--- src/rtl/tlu_pkg.sv ---
// tlu_pkg: shared constants and FSM encoding for the TLU receiver.
package tlu_pkg;

    localparam int TLU_ID_W     = 15;
    localparam int TLU_MIN_HALF = 2;

    typedef enum logic [4:0] {
        ST_IDLE     = 5'b00001,
        ST_WAIT_LOW = 5'b00010,
        ST_CLK_HI   = 5'b00100,
        ST_CLK_LO   = 5'b01000,
        ST_DONE     = 5'b10000
    } tlu_state_t;

    function automatic logic [7:0] half_period(input logic [7:0] div);
        return (div < 8'(TLU_MIN_HALF)) ? 8'(TLU_MIN_HALF) : div;
    endfunction

endpackage

--- src/rtl/tlu_sync2.sv ---
// tlu_sync2: two-flop synchronizer for asynchronous TLU lines.
module tlu_sync2 (
    input  logic i_clk,
    input  logic i_rst,
    input  logic i_d,
    output logic o_q
);

    logic r_meta;
    logic r_q;

    always_ff @(posedge i_clk or posedge i_rst) begin
        if (i_rst) begin
            r_meta <= 1'b0;
            r_q    <= 1'b0;
        end else begin
            r_meta <= i_d;
            r_q    <= r_meta;
        end
    end

    assign o_q = r_q;

endmodule

--- src/rtl/tlu_rx.sv ---
// tlu_rx: DUT-side TLU handshake; catches a trigger, clocks in the
// 15-bit trigger ID and hands it to the readout with valid/ack.
module tlu_rx
    import tlu_pkg::*;
#(
    parameter bit INV_OUT = 1'b0
) (
    input  logic        SYS_CLK,
    input  logic        SYS_RST,
    input  logic        ENABLE,
    input  logic [7:0]  CONF_CLK_DIV,
    input  logic [15:0] CONF_TIME_OUT,
    input  logic        TLU_TRIGGER,
    input  logic        TLU_RESET,
    output logic        TLU_BUSY,
    output logic        TLU_CLOCK,
    output logic [14:0] TRIG_ID,
    output logic        TRIG_VALID,
    input  logic        TRIG_ACK,
    output logic [31:0] TRIG_CNT,
    output logic        TIME_OUT
);

    tlu_state_t    r_state;
    logic          r_busy;
    logic          r_clk;
    logic          r_valid;
    logic          r_time_out;
    logic          r_armed;
    logic [15:0]   r_tmo;
    logic [7:0]    r_hcnt;
    logic [3:0]    r_bit;
    logic [14:0]   r_sr;
    logic [14:0]   r_id;
    logic [31:0]   r_cnt;

    logic          w_trig_s;
    logic          w_rst_s;
    logic [7:0]    w_half;
    logic [14:0]   w_sr_next;
    logic          w_last_bit;
    logic          w_frame_end;

    tlu_sync2 u_sync_trig (
        .i_clk (SYS_CLK),
        .i_rst (SYS_RST),
        .i_d   (TLU_TRIGGER ^ INV_OUT),
        .o_q   (w_trig_s)
    );

    tlu_sync2 u_sync_rst (
        .i_clk (SYS_CLK),
        .i_rst (SYS_RST),
        .i_d   (TLU_RESET ^ INV_OUT),
        .o_q   (w_rst_s)
    );

    assign w_half      = half_period(CONF_CLK_DIV);
    assign w_sr_next   = {w_trig_s, r_sr[14:1]};
    assign w_last_bit  = (r_bit == 4'(TLU_ID_W - 1));
    assign w_frame_end = (r_state == ST_CLK_LO) && (r_hcnt == 8'd0)
                         && w_last_bit;

    always_ff @(posedge SYS_CLK or posedge SYS_RST) begin
        if (SYS_RST) begin
            r_state    <= ST_IDLE;
            r_busy     <= 1'b0;
            r_clk      <= 1'b0;
            r_valid    <= 1'b0;
            r_time_out <= 1'b0;
            r_armed    <= 1'b0;
            r_tmo      <= 16'd0;
            r_hcnt     <= 8'd0;
            r_bit      <= 4'd0;
            r_sr       <= 15'd0;
            r_id       <= 15'd0;
        end else begin
            r_time_out <= 1'b0;
            r_armed    <= 1'b0;
            case (r_state)
                ST_IDLE: begin
                    // armed means trig_s was low last cycle in IDLE
                    r_armed <= ~w_trig_s;
                    if (r_armed && w_trig_s && ENABLE) begin
                        r_state <= ST_WAIT_LOW;
                        r_busy  <= 1'b1;
                        r_tmo   <= CONF_TIME_OUT;
                    end
                end
                ST_WAIT_LOW: begin
                    if (!w_trig_s) begin
                        r_state <= ST_CLK_HI;
                        r_clk   <= 1'b1;
                        r_hcnt  <= w_half - 8'd1;
                        r_bit   <= 4'd0;
                    end else if (CONF_TIME_OUT != 16'd0 && r_tmo == 16'd0) begin
                        r_state    <= ST_IDLE;
                        r_busy     <= 1'b0;
                        r_time_out <= 1'b1;
                    end else if (r_tmo != 16'd0) begin
                        r_tmo <= r_tmo - 16'd1;
                    end
                end
                ST_CLK_HI: begin
                    if (r_hcnt == 8'd0) begin
                        r_state <= ST_CLK_LO;
                        r_clk   <= 1'b0;
                        r_hcnt  <= w_half - 8'd1;
                    end else begin
                        r_hcnt <= r_hcnt - 8'd1;
                    end
                end
                ST_CLK_LO: begin
                    if (r_hcnt == 8'd0) begin
                        r_sr <= w_sr_next;
                        if (w_last_bit) begin
                            r_state <= ST_DONE;
                            r_id    <= w_sr_next;
                            r_valid <= 1'b1;
                        end else begin
                            r_state <= ST_CLK_HI;
                            r_clk   <= 1'b1;
                            r_hcnt  <= w_half - 8'd1;
                            r_bit   <= r_bit + 4'd1;
                        end
                    end else begin
                        r_hcnt <= r_hcnt - 8'd1;
                    end
                end
                ST_DONE: begin
                    if (TRIG_ACK && r_valid) begin
                        r_state <= ST_IDLE;
                        r_valid <= 1'b0;
                        r_busy  <= 1'b0;
                    end
                end
                default: begin
                    r_state <= ST_IDLE;
                    r_busy  <= 1'b0;
                    r_clk   <= 1'b0;
                    r_valid <= 1'b0;
                end
            endcase
        end
    end

    // master reset wins over a completing frame
    always_ff @(posedge SYS_CLK or posedge SYS_RST) begin
        if (SYS_RST) begin
            r_cnt <= 32'd0;
        end else if (w_rst_s) begin
            r_cnt <= 32'd0;
        end else if (w_frame_end) begin
            r_cnt <= r_cnt + 32'd1;
        end
    end

    assign TLU_BUSY   = r_busy ^ INV_OUT;
    assign TLU_CLOCK  = r_clk ^ INV_OUT;
    assign TRIG_ID    = r_id;
    assign TRIG_VALID = r_valid;
    assign TRIG_CNT   = r_cnt;
    assign TIME_OUT   = r_time_out;

endmodule

--- config.mk ---
export PLATFORM = asap7
export DESIGN_NAME = tlu_rx
export DESIGN_NICKNAME = d
export VERILOG_FILES = /design/src/rtl/tlu_pkg.sv /design/src/rtl/tlu_sync2.sv /design/src/rtl/tlu_rx.sv
export SDC_FILE = /design/constraint.sdc
export NUM_CORES = 1
export LEC_CHECK = 0
export ABC_CLOCK_PERIOD_IN_PS = 590
export BUFFER_PORTS_ARGS = -buffer_cell BUFx2_ASAP7_75t_R
export CELL_PAD_IN_SITES_DETAIL_PLACEMENT = 0
export CELL_PAD_IN_SITES_GLOBAL_PLACEMENT = 2
export CORE_MARGIN = 2.5
export CORE_UTILIZATION = 43
export CORNER = BC
export DETAILED_ROUTE_END_ITERATION = 8
export PLACE_DENSITY_LB_ADDON = 0.08
export RECOVER_POWER = 25
export REMOVE_ABC_BUFFERS = 1
export SETUP_SLACK_MARGIN = 10.0
export SKIP_LAST_GASP = 1
export SLEW_MARGIN = 40
export SYNTH_ARGS = -nofsm -noshare
export SYNTH_HDL_FRONTEND = slang
export SYNTH_SLANG_ARGS = --single-unit
--- constraint.sdc ---
# times in ps, capacitances in fF
create_clock -name SYS_CLK -period 590 [get_ports SYS_CLK]
set_input_delay 29.5 -clock SYS_CLK [delete_from_list [all_inputs] [get_ports SYS_CLK]]
set_output_delay 29.5 -clock SYS_CLK [all_outputs]
set_load 10 [all_outputs]
==> out/metrics.yaml <==
clocking:
  htreeDepth: 3
  post_cts_resized: 0
  clkTransAtPathRegs_ps: 24
  clockBufferDepth: 2
  insertion_delay_ps: 51
  cts_buffers: 9
  cts_tree: "done"
  clock_sinks: 103
  cts_root_buf: "BUFx4"
final_layout:
  final_net_count: 784
  syn_to_final_growth_pct: 16.9
  drive_gt1_frac: 0.273
  mostFrequentLayoutCells: "103 x DFFASRHQNx1, 103 x TIEHIx1, 94 x BUFx2"
  fin_cells: 859
  antenna_cells: 0
  fillers: 1013
sta:
  final-hold-violation-count: 0
  setup_ws_ps: 240
  fin_crit_ps: 350
  timing.final.crit_share: 0.594
  max_freq_mhz: 2850
  final.setup.tns_ps: 0
  setup-violations-final: 0
  fin_skew_ps: 4.76
  timing.slew.headroom: 0.00854
  max_slew.worst_pin.slew_ps: 317
  rsz0062_at_grt: "no"
  hold_ws_ps: 2.75
  slew_viol_final: 0
power:
  powerDensity_mw_per_mm2: 7110
  leakage_uw: 0.0454
  vdd_drop_max_mv: 1.88
synthesis:
  synthArstFlopShare: 1.00
  yosysWarningCount: 1
  synth_flop_cell: "DFFASRHQNx1"
  syn_inst: 573
  ys_seq_area_frac: 0.469
  synth-seq-cells: 103
  netlist_area_um2: 83.3
  synth_area_per_cell_um2: 0.145
  synth.distinct_cells: 36
grt:
  grt_pass1_vias: 5476
  grt_usage: 0.0595
  overflow: 0
  grt_max_degree: 56
  grt_pass1_wl_mm: 2.84
placed_design:
  io_buffers: 80
  place.gp.congestion: 0.534
  dp_cells: 828
  hpwl_mm: 1.32
  post-place-ws_ps: 242
worst_setup_path:
  crit_path_max_fanout: 21
  critPathCaptureType: "flip-flop"
  worstSetupStartpointType: "flip-flop"
  critPathKind: "flip-flop to flip-flop"
  crit_required_ps: 626
  critPathArrivalTime_ps: 387
routing:
  post_drt_wl_per_cell_um: 2.07
  vias: 5904
  drt-initial-drc-count: 140
  wl_m3_um: 857
  wl_m4_um: 128
  first_pass_iters: 3
  vias_per_cell: 6.87
  drc: 0
  wl_mm: 1.78
  drtAntennaViolNets: 0
  routedLengthm2_um: 742
floorplanning:
  rows: 50
  initial_core_util: 0.445
  fp.dieArea_um2: 358
  io_pins: 81
  die_h_um: 18.9
  die-width_um: 18.9
  core_area_um2: 187
run_status:
  violations: "max-capacitance violations"
  status: "complete, but fails checks"
flow_run:
  maxCapViolCount: 1
min_path:
  hp-class: "input port to flip-flop"
metal layers:
layer | part of all wire | track usage | vias up
M1 | - | - | 2230
M4 | 0.072 | 0.0183 | 49
M7 | 0 | 0 | -
M3 | 0.48 | 0.115 | 262
M6 | 0 | 0 | 0
M2 | 0.42 | 0.141 | 3363
M5 | 0.027 | 0.0159 | 0
area by class of cell:
type | count | area, um^2 | area share
inverters | 76 | 3.32 | 0.0342
tie cells | 103 | 4.51 | 0.0463
clock inverters | 7 | 0.875 | 0.00899
repair buffers | 96 | 7.14 | 0.0734
flip-flops and latches | 103 | 39.0 | 0.401
well taps | 100 | 2.92 | 0.0300
clock buffers | 9 | 0.919 | 0.00944
multi-input cells | 365 | 38.6 | 0.397
synth_stat cells (5+ instances only):
master         n  area [um^2]
OR4x1         14         1.43
AND3x1        48         4.20
AND4x1        13         1.33
NAND2x1       22         1.92
OA211x2        5        0.583
DFFASRHQNx1  103         39.0
OAI22x1       21         3.06
BUFx2         20         1.46
OAI21x1       20         2.33
AOI21x1       32         3.73
AND2x2        35         3.06
AND5x1         7        0.816
OR2x2         14         1.22
NOR2x1        10        0.875
XNOR2x2       12         1.92
INVx1         76         3.32
AO22x1         5        0.656
AO21x1        32         2.80
OA21x2        20         2.04
BUFx3          6        0.525
OR3x1         22         1.92
AO32x1         6        0.700
through the flow:
stage | utilization | instance area, um^2 | total power [uW]
2_1_floorplan | - | 85.5 | 511
3_3_place_gp | 0.503 | 94.3 | 547
3_5_place_dp | 0.503 | 94.3 | 551
4_1_cts | 0.518 | 97.1 | 694
5_1_grt | 0.519 | 97.3 | 720
6_report | 0.519 | 97.3 | 692
worst paths after layout:
check | from | to | slack (ps) | cells after the start
worst max-delay path | r_state[0]$_DFFE_PP1P_ | r_hcnt[2]$_DFFE_PP0P_ | 240 | 6
worst min-delay path | CONF_TIME_OUT[7] | r_tmo[7]$_DFFE_PP0P_ | 3 | 4
worst max register to register | r_state[0]$_DFFE_PP1P_ | r_hcnt[2]$_DFFE_PP0P_ | 240 | 6
worst min register to register | u_sync_rst.r_meta$_DFF_PP0_ | u_sync_rst.o_q$_DFF_PP0_ | 29 | 1
max in group asynchronous | SYS_RST | r_tmo[6]$_DFFE_PP0P_ | 369 | 3
min in group asynchronous | SYS_RST | TRIG_ID[12]$_DFFE_PP0P_ | 49 | 2
critical path, stage by stage (launching register included):
cell and delay [ps]:
DFFASRHQNx1 68, NAND2x1 17, NOR3x1 55, AND3x1 92, NOR2x1 61, OA21x2 28
OAI22x1 10
kinds of logic after synthesis:
group | Yosys count | synth area share
simple gates | 201 | 0.228
compound gates | 146 | 0.200
buf+inv | 104 | 0.0672
flops | 103 | 0.469
xor+xnor | 18 | 0.0354
other cells | 1 | 0.000525
flip-flops by register name (all words and copies together), names as in the netlist, 4 cells and up:
| name | cells |
|---|---|
| r_bit | 4 |
| r_state | 5 |
| TRIG_CNT | 32 |
| r_sr | 14 |
| r_tmo | 16 |
| r_hcnt | 8 |
| TRIG_ID | 15 |
power by group:
part | switching (uW) | total [uW] | leakage [uW] | internal [uW]
registers | 55.1 | 288 | 0.0108 | 233
logic | 144 | 262 | 0.0335 | 117
clock network | 96.8 | 143 | 0.00119 | 45.9
repair_timing:
action,in CTS,in global routing
hold buffers,13,0
setup buffers,0,0
hold endpoints to repair,9,0
(Power assumes the default switching activity.)
